[config.mk]
export PLATFORM = asap7
export DESIGN_NAME = jtag_reg_master
export DESIGN_NICKNAME = d
export VERILOG_FILES = /design/src/rtl/jtag_reg_master_pkg.sv /design/src/rtl/jtag_reg_master.sv
export SDC_FILE = /design/constraint.sdc
export NUM_CORES = 1
export LEC_CHECK = 0
export BUFFER_PORTS_ARGS = -buffer_cell BUFx2_ASAP7_75t_R
export CAP_MARGIN = 15
export CORE_UTILIZATION = 25
export CORNER = WC
export CTS_BUF_LIST = BUFx16f_ASAP7_75t_R
export CTS_CLUSTER_DIAMETER = 15
export DETAILED_ROUTE_END_ITERATION = 10
export GPL_TIMING_DRIVEN = 0
export HOLD_SLACK_MARGIN = 2.0
export PLACE_DENSITY = 0.55
export SYNTH_ARGS = -nofsm -noshare
export SYNTH_HDL_FRONTEND = slang
export SYNTH_SLANG_ARGS = --single-unit
export TNS_END_PERCENT = 10
[constraint.sdc]
# times in ps, capacitances in fF
create_clock -name clk -period 430 [get_ports clk]
set_clock_uncertainty 20 [all_clocks]
set_input_delay 86 -clock clk [delete_from_list [all_inputs] [get_ports clk]]
set_output_delay 86 -clock clk [all_outputs]
set_load 0.5 [all_outputs]
[src/rtl/jtag_reg_master_pkg.sv]
// jtag_reg_master_pkg
//   Shared constants for the debug-side register-file JTAG initiator:
//   FSM state encodings and the response error codes returned on rsp_err_o.
//   No ports; imported by jtag_reg_master.
package jtag_reg_master_pkg;

   // FSM state encodings (also visible on jtag_reg_master.dbg_state_o)
   localparam logic [2:0] ST_IDLE      = 3'd0;
   localparam logic [2:0] ST_HALT_WAIT = 3'd1;
   localparam logic [2:0] ST_ACCESS    = 3'd2;
   localparam logic [2:0] ST_VERIFY    = 3'd3;
   localparam logic [2:0] ST_RESP      = 3'd4;

   // Response error codes
   localparam logic [1:0] JRM_ERR_OK      = 2'd0;
   localparam logic [1:0] JRM_ERR_TIMEOUT = 2'd1;
   localparam logic [1:0] JRM_ERR_VERIFY  = 2'd2;

endpackage

[src/rtl/jtag_reg_master.sv]
// jtag_reg_master
//   Debug-side initiator for the register file's JTAG port. Takes one
//   read/write command at a time, requests a core halt, performs the access,
//   verifies writes by reading the register back, then returns a response.
//
// Ports
//   clk, rst_n          core clock, asynchronous active-low reset
//   req_valid_i/ready_o command handshake; req_write_i/addr_i/wdata_i payload
//   keep_halt_i         keep halt_req_o asserted after the response handshake
//   rsp_valid_o/ready_i response handshake; rsp_rdata_o/rsp_err_o payload
//   halt_req_o/halted_i core halt request / halted status
//   jtag_*_o/_i         register file JTAG port (read data is combinational)
//   dbg_state_o         current FSM state, for observation only
//
// Handshakes: a transfer happens on a rising clk edge where valid and ready
// are both high. req_* is ignored while req_ready_o is low; rsp_valid_o stays
// high with stable rdata/err until rsp_ready_i is seen, and rsp_ready_i is
// ignored while rsp_valid_o is low.
module jtag_reg_master
   import jtag_reg_master_pkg::*;
#(
   parameter int ADDR_W       = 5,
   parameter int DATA_W       = 32,
   parameter int HALT_TIMEOUT = 255
) (
   input  logic              clk,
   input  logic              rst_n,
   input  logic              req_valid_i,
   output logic              req_ready_o,
   input  logic              req_write_i,
   input  logic [ADDR_W-1:0] req_addr_i,
   input  logic [DATA_W-1:0] req_wdata_i,
   input  logic              keep_halt_i,
   output logic              rsp_valid_o,
   input  logic              rsp_ready_i,
   output logic [DATA_W-1:0] rsp_rdata_o,
   output logic [1:0]        rsp_err_o,
   output logic              halt_req_o,
   input  logic              halted_i,
   output logic              jtag_w_enable_o,
   output logic [ADDR_W-1:0] jtag_addr_o,
   output logic [DATA_W-1:0] jtag_w_data_o,
   input  logic [DATA_W-1:0] jtag_r_data_i,
   output logic [2:0]        dbg_state_o
);

   localparam int CNT_W = (HALT_TIMEOUT < 1) ? 1 : $clog2(HALT_TIMEOUT + 1);
   localparam logic [CNT_W-1:0] TMO = CNT_W'(HALT_TIMEOUT);

   logic [2:0]        state_q, state_d;
   logic              ready_q, ready_d;
   logic              write_q, write_d;
   logic [ADDR_W-1:0] addr_q, addr_d;
   logic [DATA_W-1:0] wdata_q, wdata_d;
   logic [CNT_W-1:0]  cnt_q, cnt_d, cnt_inc;
   logic              halt_q, halt_d;
   logic [DATA_W-1:0] rdata_q, rdata_d;
   logic [1:0]        err_q, err_d;

   // Saturating increment: the counter never wraps back to zero.
   assign cnt_inc = (cnt_q == {CNT_W{1'b1}}) ? cnt_q : cnt_q + 1'b1;

   always_comb begin
      state_d = state_q;
      write_d = write_q;
      addr_d  = addr_q;
      wdata_d = wdata_q;
      cnt_d   = cnt_q;
      halt_d  = halt_q;
      rdata_d = rdata_q;
      err_d   = err_q;
      case (state_q)
         ST_IDLE: begin
            // ready_q gates acceptance so nothing is taken while in reset
            // or in the first cycle after it.
            if (req_valid_i && ready_q) begin
               write_d = req_write_i;
               addr_d  = req_addr_i;
               wdata_d = req_wdata_i;
               halt_d  = 1'b1;
               cnt_d   = '0;
               state_d = ST_HALT_WAIT;
            end
         end
         ST_HALT_WAIT: begin
            if (halted_i) begin
               state_d = ST_ACCESS;
            end else begin
               cnt_d = cnt_inc;
               if (cnt_inc >= TMO) begin
                  rdata_d = '0;
                  err_d   = JRM_ERR_TIMEOUT;
                  state_d = ST_RESP;
               end
            end
         end
         ST_ACCESS: begin
            if (!write_q) begin
               rdata_d = jtag_r_data_i;
               err_d   = JRM_ERR_OK;
               state_d = ST_RESP;
            end else if (addr_q == '0) begin
               // x0 is hard-wired to zero: skip the strobe and the readback.
               rdata_d = '0;
               err_d   = JRM_ERR_OK;
               state_d = ST_RESP;
            end else begin
               state_d = ST_VERIFY;
            end
         end
         ST_VERIFY: begin
            rdata_d = jtag_r_data_i;
            err_d   = (jtag_r_data_i != wdata_q) ? JRM_ERR_VERIFY : JRM_ERR_OK;
            state_d = ST_RESP;
         end
         ST_RESP: begin
            if (rsp_ready_i) begin
               halt_d  = keep_halt_i;
               state_d = ST_IDLE;
            end
         end
         default: state_d = ST_IDLE;
      endcase
   end

   assign ready_d = (state_d == ST_IDLE);

   always_ff @(posedge clk or negedge rst_n) begin
      if (!rst_n) begin
         state_q <= ST_IDLE;
         ready_q <= 1'b0;
         write_q <= 1'b0;
         addr_q  <= '0;
         wdata_q <= '0;
         cnt_q   <= '0;
         halt_q  <= 1'b0;
         rdata_q <= '0;
         err_q   <= JRM_ERR_OK;
      end else begin
         state_q <= state_d;
         ready_q <= ready_d;
         write_q <= write_d;
         addr_q  <= addr_d;
         wdata_q <= wdata_d;
         cnt_q   <= cnt_d;
         halt_q  <= halt_d;
         rdata_q <= rdata_d;
         err_q   <= err_d;
      end
   end

   // The strobe is also gated by halted_i: if the core leaves halt in the
   // access cycle the write is dropped and the readback reports the mismatch.
   assign jtag_w_enable_o = (state_q == ST_ACCESS) && write_q &&
                            (addr_q != '0) && halted_i;
   assign jtag_addr_o     = addr_q;
   assign jtag_w_data_o   = wdata_q;
   assign req_ready_o     = ready_q;
   assign rsp_valid_o     = (state_q == ST_RESP);
   assign rsp_rdata_o     = rdata_q;
   assign rsp_err_o       = err_q;
   assign halt_req_o      = halt_q;
   assign dbg_state_o     = state_q;

endmodule

Word level (Yosys, flattened, before mapping). Cells that the tools add are included.

Register bits: 85. Input bits: 76. Output and inout port bits: 78. Word-level logic and storage cells: 62.

$add $sub $neg: 1. Magnitude comparators: 1. Equality and inequality tests: 11. Mux-type cells: 25. Reductions and logical operators: 15.

Operator list (count): 32-bit 2-to-1 mux (4); 32-bit one-hot mux with 3 select lines (1); 32-bit inequality test (1); 8-bit 2-to-1 mux (3); 3-bit 2-to-1 mux (6); 8-bit one-hot mux with 2 select lines (1); 3-bit one-hot mux with 5 select lines (1); 2-bit 2-to-1 mux (5); 8-bit by 1-bit adder with 8-bit output, second input constant (1); 8-bit == test, second input constant (1); 8-bit greater-or-equal comparator, second input constant (1); 3-bit by 2-bit == test with 1-bit output, second input constant (2); 3-bit zero test (2); 2-bit inequality test, second input constant (3); 2-bit one-hot mux with 3 select lines (1); 3-bit AND reduction (2); 5-bit zero test (1); 5-bit nonzero test (1); 1-bit logical AND (4); 4-bit AND reduction (1); 2-bit nonzero test (2); 3-bit by 1-bit == test with 1-bit output, second input constant (1); 3-bit == test, second input constant (1); 3-bit inequality test, second input constant (1); other kinds (5) (6).

Depth between registers and ports, before layout. Gate-level depths: netlist (run 1).

Depth after elaboration: 7. Mapped depth: 8. Depth with buffers taken out: 5.

Worst setup path after synthesis (run 1). No wires, ideal clock.

Path kind: flip-flop to flip-flop. Start: register cnt_q[0]. End: register rdata_q[10] (netlist: rsp_rdata_o[10]). Library setup time: 13.4 ps. Arrival: 414.9 ps. Data required time: 396.6 ps. Path slack: -18.3 ps. Stages on the path, launching flop included: 7. Buffers on the path: 1. Clock period less this slack: 448.3 ps. Cell sequence: DFFASRHQNx1 -> OR3x1 -> OR3x1 -> AO221x1 -> AOI21x1 -> BUFx6f -> OAI21x1.

Longest elaborated chain between the ends: 5. Elaborated cells between the ends (all ways): 6. Those cells by class: 1 x add/sub; 1 x order compare; 2 x eq/ne; 1 x mux; 1 x reduce/logical.

Ends and longest elaborated chain: from (decl) (RTL line jtag_reg_master.sv:55) `logic [CNT_W-1:0] cnt_q, cnt_d, cnt_inc;`; from (signal assigned) (RTL line jtag_reg_master.sv:145) `cnt_q <= cnt_d;`; 8-bit by 1-bit adder with 8-bit output or 8-bit == test (tied branches) (RTL line jtag_reg_master.sv:61) `assign cnt_inc = (cnt_q == {CNT_W{1'b1}}) ? cnt_q : cnt_q + 1'b1;`; 8-bit 2-to-1 mux (*) (RTL line jtag_reg_master.sv:61); 8-bit greater-or-equal comparator (*) (RTL line jtag_reg_master.sv:90) `if (cnt_inc >= TMO) begin`; 2-bit inequality test (no source line) (*); 4-bit AND reduction (no source line) (*); to (signal assigned) (RTL line jtag_reg_master.sv:147) `rdata_q <= rdata_d;`; to (decl) (RTL line jtag_reg_master.sv:57) `logic [DATA_W-1:0] rdata_q, rdata_d;`.

Mark *: on every way between the ends. The rest lies on a longest branch, timed or not. A chain may end at the register's enable or synchronous reset.

Final worst setup path (run 1).
Start: register addr_q[0] (netlist: jtag_addr_o[0]). End: output jtag_w_enable_o.

Longest elaborated chain between the ends: 3.

Ends and longest elaborated chain: from (decl) (RTL line jtag_reg_master.sv:53) `logic [ADDR_W-1:0] addr_q, addr_d;`; from (signal assigned) (RTL line jtag_reg_master.sv:143) `addr_q <= addr_d;`; 5-bit nonzero test (RTL line jtag_reg_master.sv:155) `(addr_q != '0) && halted_i;`; 1-bit logical AND (RTL line jtag_reg_master.sv:154) `assign jtag_w_enable_o = (state_q == ST_ACCESS) && write_q &&`; 1-bit logical AND (RTL line jtag_reg_master.sv:155); to (decl) (RTL line jtag_reg_master.sv:40) `output logic jtag_w_enable_o,`.

No other way between the ends.

==> results of run 1 <==
-- report_power, final --
group	internal (mW)	leakage, nW	total (mW)	switching (mW)
clock	0.117	71.1	0.196	0.0782
sequential	0.279	188	0.332	0.0527
combinational	0.240	703	0.432	0.191
total	0.637	962	0.960	0.322
-- area by class of cell --
cell class	instances	area, µm²
plain buffers	20	2.20
clock buffers	9	2.89
clock inverters	7	0.510
fillers	1298	161
inverters	81	3.60
multi-input cells	248	26.1
flip-flops and latches	85	32.2
well taps	116	3.38
tie cells	85	3.72
repair buffers	182	14.1
-- Yosys cell counts --
library cell and instances:
XOR2x2 30, AO221x1 2, AND4x1 6, OAI21x1 37, AND2x2 38, TIEHIx1 1
XNOR2x2 2, DFFASRHQNx1 85, OR3x1 8, NAND2x1 38, AND3x1 5, OA22x2 1
BUFx6f 3, OR2x2 7, OR4x1 6, AO32x1 1, BUFx3 3, OR5x1 1
OAI22x1 1, OA21x2 6, INVx2 2, INVx3 1, AND5x1 6, BUFx2 14
OA211x2 2, AO21x1 41, INVx1 78, AOI21x1 2, AOI22x1 1, NOR2x1 6
AOI221x1 1
-- metal layers --
metal,share of wire,global-route usage,vias to the layer above
M7,0,0,-
M6,0,0,0
M5,0.064,0.0287,0
M4,0.087,0.0281,98
M3,0.44,0.116,256
M2,0.41,0.147,2603
M1,-,-,1841
-- registers in the layout (all words and copies together), names as in the netlist --
register and cells:
jtag_addr_o 5, req_ready_o 1, write_q 1, dbg_state_o 3, rsp_rdata_o 32, halt_req_o 1
rsp_err_o 2, jtag_w_data_o 32, cnt_q 8
-- logic make-up (layout without fill, tap and decap cells) --
| family | Yosys count | in the layout |
|---|---|---|
| AND/OR/NAND/NOR | 121 | 121 |
| buffers and inverters | 101 | 299 |
| AO/OA/AOI/OAI | 95 | 95 |
| flip-flops | 85 | 85 |
| XOR/XNOR | 32 | 32 |
| other | 1 | 85 |
-- what timing repair did --
| action | in CTS | in global routing |
|---|---|---|
| setup buffers | 22 | 4 |
| pin swaps | 6 | 6 |
| gates resized for setup | 5 | 10 |
| gates cloned | 0 | 1 |
| setup endpoints to repair | 65 | 69 |
-- worst max-delay path: stages (launching register included) --
cell and delay [ps]:
DFFASRHQNx1 85, AND5x1 68, NOR2x1 23, AND3x1 31, AND2x2 32, BUFx3 26
-- placed cells by master, fill, tap and decap left out, types with 3 or more instances in the layout --
master / netlist / routed
AND2x2: 38 / 38
AND3x1: 5 / 5
AND4x1: 6 / 6
AND5x1: 6 / 6
AO21x1: 41 / 41
BUFx12f: 0 / 3
BUFx16f: 0 / 11
BUFx2: 14 / 181
BUFx3: 3 / 11
BUFx6f: 3 / 4
DFFASRHQNx1: 85 / 85
INVx1: 78 / 79
INVx2: 2 / 3
INVx3: 1 / 4
NAND2x1: 38 / 38
NOR2x1: 6 / 6
OA21x2: 6 / 6
OAI21x1: 37 / 37
OR2x2: 7 / 7
OR3x1: 8 / 8
OR4x1: 6 / 5
TIEHIx1: 1 / 85
XOR2x2: 30 / 30
-- path summary, 6_finish.rpt --
| kind | from | endpoint | slack (ps) | cells after the start |
|---|---|---|---|---|
| min reg2reg | rsp_rdata_o[12] | rsp_rdata_o[12] | 61 | 1 |
| max reg2reg | dbg_state_o[0] | rsp_rdata_o[15] | -5 | 9 |
| min | rst_n | jtag_w_data_o[20] | 16 | 1 |
| max | jtag_addr_o[0] | jtag_w_enable_o | -7 | 5 |
| max in group asynchronous | rst_n | jtag_w_data_o[26] | 270 | 2 |
| min in group clk | req_write_i | write_q | 32 | 2 |
-- through the flow --
stage / worst slack, ps / instances / cell area, µm²
after floorplan: -18.3 / 519 / 67.4
after global placement: -74.9 / 788 / 81.9
after detailed placement: -75.9 / 790 / 82.6
after CTS: -9.58 / 828 / 87.9
after global routing: -19.2 / 833 / 88.7
final: -6.60 / 833 / 88.7
==> results.tsv, run 1 <==
metric	value	unit
core area	249	µm²
synthesized cell area	63.7	µm²
Ports	154	
Simple-Gate Fraction of Synth Area	0.172	
Max clock buf depth	2	
Num CTS Buffers	9	
final wirelength	1700	µm
area grow syn2layout	39.3	%
Starting Density	0.255	
Compound-Gate Fraction of Synth Area	0.157	
Worst Setup End Kind	output port	
Final period util	1.02	
RSZ-0062 raised after global routing	true	
Cells after Synth	435	
residual DRC count	0	
Min Hold Slack	16.1	ps
Ys Warns	1	
failing checks	negative setup slack	
Finished Core Util	0.356	
DRT antenna net count	0	
vias in the first global route	4687	
xor/xnor cell area share of the yosys netlist	0.0805	
Die ar.	323	µm²
post-DR vias/cell	5.76	
CP arrival	331	ps
sequential cell area fraction in the yosys report	0.506	
Critical Path RT	324	ps
DR iter-0 viols	56	
Vias	4798	
Routability Congestion	0.530	
Nets	788	
largest net degree at the start of global routing	38	
outcome	finished with violations	
post-synth top area cell	DFFASRHQNx1	
Tot GR Track Use	0.0643	
port buffer count	153	
HPWL Detailed	1340	µm
Fin. Hold Viols	0	
Clock Latency Late Sink	68	ps
Inserted Diodes	0	
layout cell share with drive strength beyond 1	0.428	
Overall Power	0.960	mW
DR WL M3	751	µm
clk sinks	85	
H-tree Lvls	3	
WL/cell	2.04	µm
synthesized-area fraction occupied by adder cells	0	
Worst Tran Pin Value	140	ps
Pins Over Slew Limit	0	
type of the worst min-delay path	in -> async	
final worst setup slack	-6.60	ps
first-pass GRT wire length	2530	µm
power per cell area	10800	nW/µm²
Synth area leaders	DFFASRHQNx1, XOR2x2, OAI21x1	
wl on M2	691	µm
die height	18.0	µm
Max-Cap Viols	0	
Yosys cell types	31	
Mapped Avg Cell Area	0.146	µm²
CP Class	reg -> out	
CTS tree	built	
largest family of logic cells by synthesized area	simple AND/OR/NAND/NOR gates	
site row count	58	
clock-pin transition on the worst setup and hold timing paths	16	ps
Post-CTS Hold Buffers	0	
grt ovf	0	
worst IR drop on VDD	3.06	mV
Max FO, Critical Path	2	
final setup violating endpoints	31	
synthesized flop and latch total	85	
post-synth top area share	0.506	
fmax	2290	MHz
Period minus WS final	437	ps
CP startpoint kind	flop	
Pre-Repair DR Iteration Count	3	
setup_tns	-71.2	ps
Rel. slew slack	0.563	
Die W	18.0	µm
clock root buffer	BUFx16f	
M4 WL	148	µm
Leakage	962	nW
No activity file was read; power rests on OpenSTA's default activity.
==> run 2, diff against run 1 <==
- CELL_PAD_IN_SITES_DETAIL_PLACEMENT: default -> 1
- CELL_PAD_IN_SITES_GLOBAL_PLACEMENT: default -> 1
- GPL_TIMING_DRIVEN: 0 -> default
- PLACE_DENSITY: 0.55 -> 0.64
==> run 2 against run 1 <==
The flow still finishes with violations (negative setup slack). Hold slack better by 12 ps. Clock power about the same. Flip-flop and latch count unchanged. Critical path depth unchanged. Die area unchanged. Power down 1.2%. Global-route usage up 0.097 points. Register-to-register slack better by 9 ps. Combinational power down 3%. Routed wire length up 0.94%. Worst setup slack worse by 2.7 ps. Core utilization down 0.51 points.
==> results.tsv, run 2 (synthesis results as in run 1) <==
metric	value	unit
Routability Congestion	0.538	
Pre-Repair DR Iteration Count	2	
area occupied by multi-input gates	26.1	µm²
CP Cell Sequence	AND5x1 -> NOR2x1 -> AND3x2 -> AND2x2 -> BUFx3	
final setup violating endpoints	1	
Setup Slack @ Placement	6.36	ps
Num CTS Buffers	9	
commonest non-fill, non-tap cell in the layout	BUFx2	
Rel. slew slack	0.497	
final worst setup slack	-9.29	ps
largest net degree at the start of global routing	39	
HPWL Detailed	1410	µm
vias in the first global route	4978	
max incr delay on CP	85	ps
placed inst area	83.2	µm²
flop2flop setup slack	5	ps
H-tree Lvls	3	
placed cell count	802	
Final period util	1.02	
WL/cell	2.07	µm
Starting Density	0.255	
RSZ-0062 raised after global routing	true	
CP arrival	333	ps
Vias	4860	
most frequent cells in the layout	BUFx2, DFFASRHQNx1, TIEHIx1, INVx1, AO21x1	
Worst Setup End Kind	output port	
Max FO, Critical Path	2	
CTS tree	built	
Max-Cap Viols	0	
outcome	finished with violations	
final instance area	87.5	µm²
fillers	1476	
CP Class	reg -> out	
port buffer count	153	
failing checks	negative setup slack	
Finished Core Util	0.351	
Pins Over Slew Limit	0	
residual DRC count	0	
first-pass GRT wire length	2630	µm
Ports	154	
Worst Tran Pin Value	161	ps
DR iter-0 viols	48	
final wirelength	1720	µm
Inserted Diodes	0	
clock root buffer	BUFx16f	
fmax	2280	MHz
Max clock buf depth	2	
layout cell share with drive strength beyond 1	0.424	
Fin. Hold Viols	0	
power per cell area	10800	nW/µm²
die height	18.0	µm
core area	249	µm²
Tot GR Track Use	0.0653	
site row count	58	
CP max stage cell	DFFASRHQNx1	
Nets	783	
grt ovf	0	
area grow syn2layout	37.3	%
clock-pin transition on the worst setup and hold timing paths	16	ps
worst IR drop on VDD	3.08	mV
Die W	18.0	µm
Critical Path RT	324	ps
Period minus WS final	439	ps
Leakage	916	nW
Clock Latency Late Sink	67	ps
CP startpoint kind	flop	
Final Non-Filler Cells	828	
Die ar.	323	µm²
clk sinks	85	
Post-CTS Hold Buffers	0	
type of the worst min-delay path	in -> async	
post-DR vias/cell	5.87	
Top Family by Delay on Critical Path	simple AND/OR/NAND/NOR gates	
FF/Latch Area	32.2	µm²
WP buf/inv	1	
setup_tns	-9.29	ps
DRT antenna net count	0	
[run 2: cell types whose count changed in the layout (fill, tap and decap cells not counted), sizes merged]
cell  delta
BUF      -5
[run 2: stage by stage]
step / hold WS (ps) / power (mW)
2_1_floorplan: 37.8 / 0.599
3_3_place_gp: 62.8 / 0.746
3_5_place_dp: 62.9 / 0.751
4_1_cts: 27.9 / 0.953
5_1_grt: 28.1 / 0.992
6_report: 27.9 / 0.948
[run 2: path summary, 6_finish.rpt]
kind	startpoint	to	cells after the start
worst min-delay path	rst_n	jtag_addr_o[3]	1
worst max-delay path	jtag_addr_o[4]	jtag_w_enable_o	5
worst min register to register	rsp_rdata_o[13]	rsp_rdata_o[13]	1
max in group asynchronous	rst_n	rsp_err_o[0]	2
min in group clk	req_write_i	write_q	2
worst max register to register	cnt_q[1]	rsp_rdata_o[6]	6
[run 2: power breakdown]
part | switching, mW | leakage [nW] | internal [mW] | total (mW)
logic | 0.188 | 657 | 0.229 | 0.418
clock network | 0.0763 | 71.8 | 0.118 | 0.194
registers | 0.0561 | 188 | 0.280 | 0.336
[run 2: cell type report]
type,instances,area share
Clock buffer,9,0.0330
Tap cell,116,0.0387
Timing Repair Buffer,197,0.171
Multi-Input combinational cell,248,0.299
Sequential cell,85,0.368
Tie cell,85,0.0425
Inverter,81,0.0412
Clock inverter,7,0.00617
[run 2: layer usage]
| metal | global-route usage | up-vias | wire (µm) |
|---|---|---|---|
| M1 | - | 1831 | - |
| M2 | 0.143 | 2649 | 672 |
| M3 | 0.127 | 287 | 804 |
| M4 | 0.0243 | 93 | 145 |
| M5 | 0.0262 | 0 | 96 |
| M6 | 0 | 0 | 0 |
| M7 | 0 | - | 0 |
[run 2: timing repair]
action / CTS / global route
gates resized for setup: 2 / 2
setup buffers: 5 / 5
pin swaps: 1 / 3
setup endpoints to repair: 2 / 37
==> run 3, diff against run 2 <==
- PLACE_DENSITY: 0.64 -> 0.62
- clock period: 430 -> 500 ps (I/O delays scaled with it)
==> run 3 against run 2 <==
The run now ends clean. Flip-flop and latch count is the same. Highest routed layer unchanged. Die area unchanged. Via count fell by 3.3%. First-iteration DRC count up 100%. Power shrank 17%. Sequential power decreased by 13%. Non-clock buffer count is 28 lower. Worst setup slack improved by 20 ps. Sequential share of layout area rose by 1.1 points. Design area decreased by 2.9%.
==> results.tsv, run 3 (synthesis results as in run 1) <==
metric	value	unit
Post-CTS Hold Buffers	0	
DR iter-0 viols	96	
Max clock buf depth	2	
DRT antenna net count	0	
worst IR drop on VDD	2.53	mV
Ports	154	
Num CTS Buffers	9	
Die W	18.0	µm
final wirelength	1710	µm
Top Layer Used	M5	
Routability Congestion	0.554	
Starting Density	0.255	
clock-pin transition on the worst setup and hold timing paths	16	ps
DR WL M3	808	µm
type of the worst min-delay path	in -> reg	
CP startpoint kind	flop	
Post-CTS Resized	0	
clock root buffer	BUFx16f	
Max-Cap Viols	0	
setup bufs post-CTS	0	
Pre-Repair DR Iteration Count	3	
Worst Tran Pin Value	195	ps
FF/Latch Area	32.2	µm²
CTS tree	built	
die height	18.0	µm
commonest non-fill, non-tap cell in the layout	BUFx2	
Pins Over Slew Limit	0	
post-DR vias/cell	5.88	
most frequent cells in the layout	BUFx2, DFFASRHQNx1, TIEHIx1, INVx1, AO21x1	
final setup violating endpoints	0	
residual DRC count	0	
site row count	58	
Rel. slew slack	0.391	
Worst Setup End Kind	output port	
H-tree Lvls	3	
Nets	755	
Period minus WS final	490	ps
HPWL Detailed	1350	µm
CP arrival	370	ps
Tot GR Track Use	0.0653	
CP Class	reg -> out	
vias in the first global route	4888	
Die ar.	323	µm²
area grow syn2layout	33.4	%
port buffer count	153	
placed cell count	784	
Fin. Hold Viols	0	
fmax	2040	MHz
layout cell share with drive strength beyond 1	0.393	
setup_tns	0	ps
fillers	1459	
core area	249	µm²
Final period util	0.980	
Overall Power	0.789	mW
M4 WL	134	µm
largest net degree at the start of global routing	49	
RSZ-0062 raised after global routing	false	
grt ovf	0	
area occupied by multi-input gates	26.1	µm²
Critical Path RT	380	ps
wl on M2	689	µm
Inserted Diodes	0	
Vias	4701	
power per cell area	9280	nW/µm²
Leakage	861	nW
outcome	complete, no violations	
WL/cell	2.14	µm
Clock Latency Late Sink	66	ps
Final Non-Filler Cells	800	
Max FO, Critical Path	6	
first-pass GRT wire length	2630	µm
clk sinks	85	
==> run 3: cell type report <==
class / instances / share of cell area
Sequential cell: 85 / 0.379
Multi-Input combinational cell: 248 / 0.307
Timing Repair Buffer: 169 / 0.149
Tie cell: 85 / 0.0438
Inverter: 81 / 0.0424
Tap cell: 116 / 0.0398
Clock buffer: 9 / 0.0340
Clock inverter: 7 / 0.00395
==> run 3: metal layers <==
| metal | vias up | GRT usage |
|---|---|---|
| M6 | 0 | 0 |
| M2 | 2567 | 0.144 |
| M4 | 94 | 0.0254 |
| M3 | 265 | 0.128 |
| M1 | 1775 | - |
| M7 | - | 0 |
| M5 | 0 | 0.0237 |
==> run 3: where the power goes <==
part | internal [mW] | switching (mW)
sequential | 0.241 | 0.0502
combinational | 0.181 | 0.155
clock | 0.0985 | 0.0625
total | 0.520 | 0.268
==> run 3: worst paths after layout <==
check / startpoint / to / slack (ps) / depth (start not counted)
setup / recovery: dbg_state_o[1] / jtag_w_enable_o / 10 / 5
hold / removal: req_write_i / write_q / 46 / 2
setup reg to reg: dbg_state_o[0] / rsp_rdata_o[10] / 28 / 6
hold reg to reg: rsp_rdata_o[22] / rsp_rdata_o[22] / 62 / 1
max in group asynchronous: rst_n / rsp_rdata_o[18] / 263 / 2
min in group asynchronous: rst_n / jtag_w_data_o[31] / 50 / 1
==> run 3: critical path, stage by stage, from the launching register on <==
cell and delay, ps:
DFFASRHQNx1 122, INVx2 36, AND2x2 42, AND3x1 44, AND2x2 34, BUFx2 25
==> run 3: through the flow <==
step / cell area [µm²] / util / worst slack [ps] / hold slack [ps]
global route: 85.0 / 0.341 / 0.207 / 43.8
detailed placement: 81.8 / 0.328 / 30.7 / 62.8
global placement: 81.8 / 0.328 / 45.0 / 62.4
floorplan: 67.4 / - / 51.7 / 51.8
CTS: 85.0 / 0.341 / 10.8 / 43.5
finish: 85.0 / 0.341 / 10.2 / 45.8
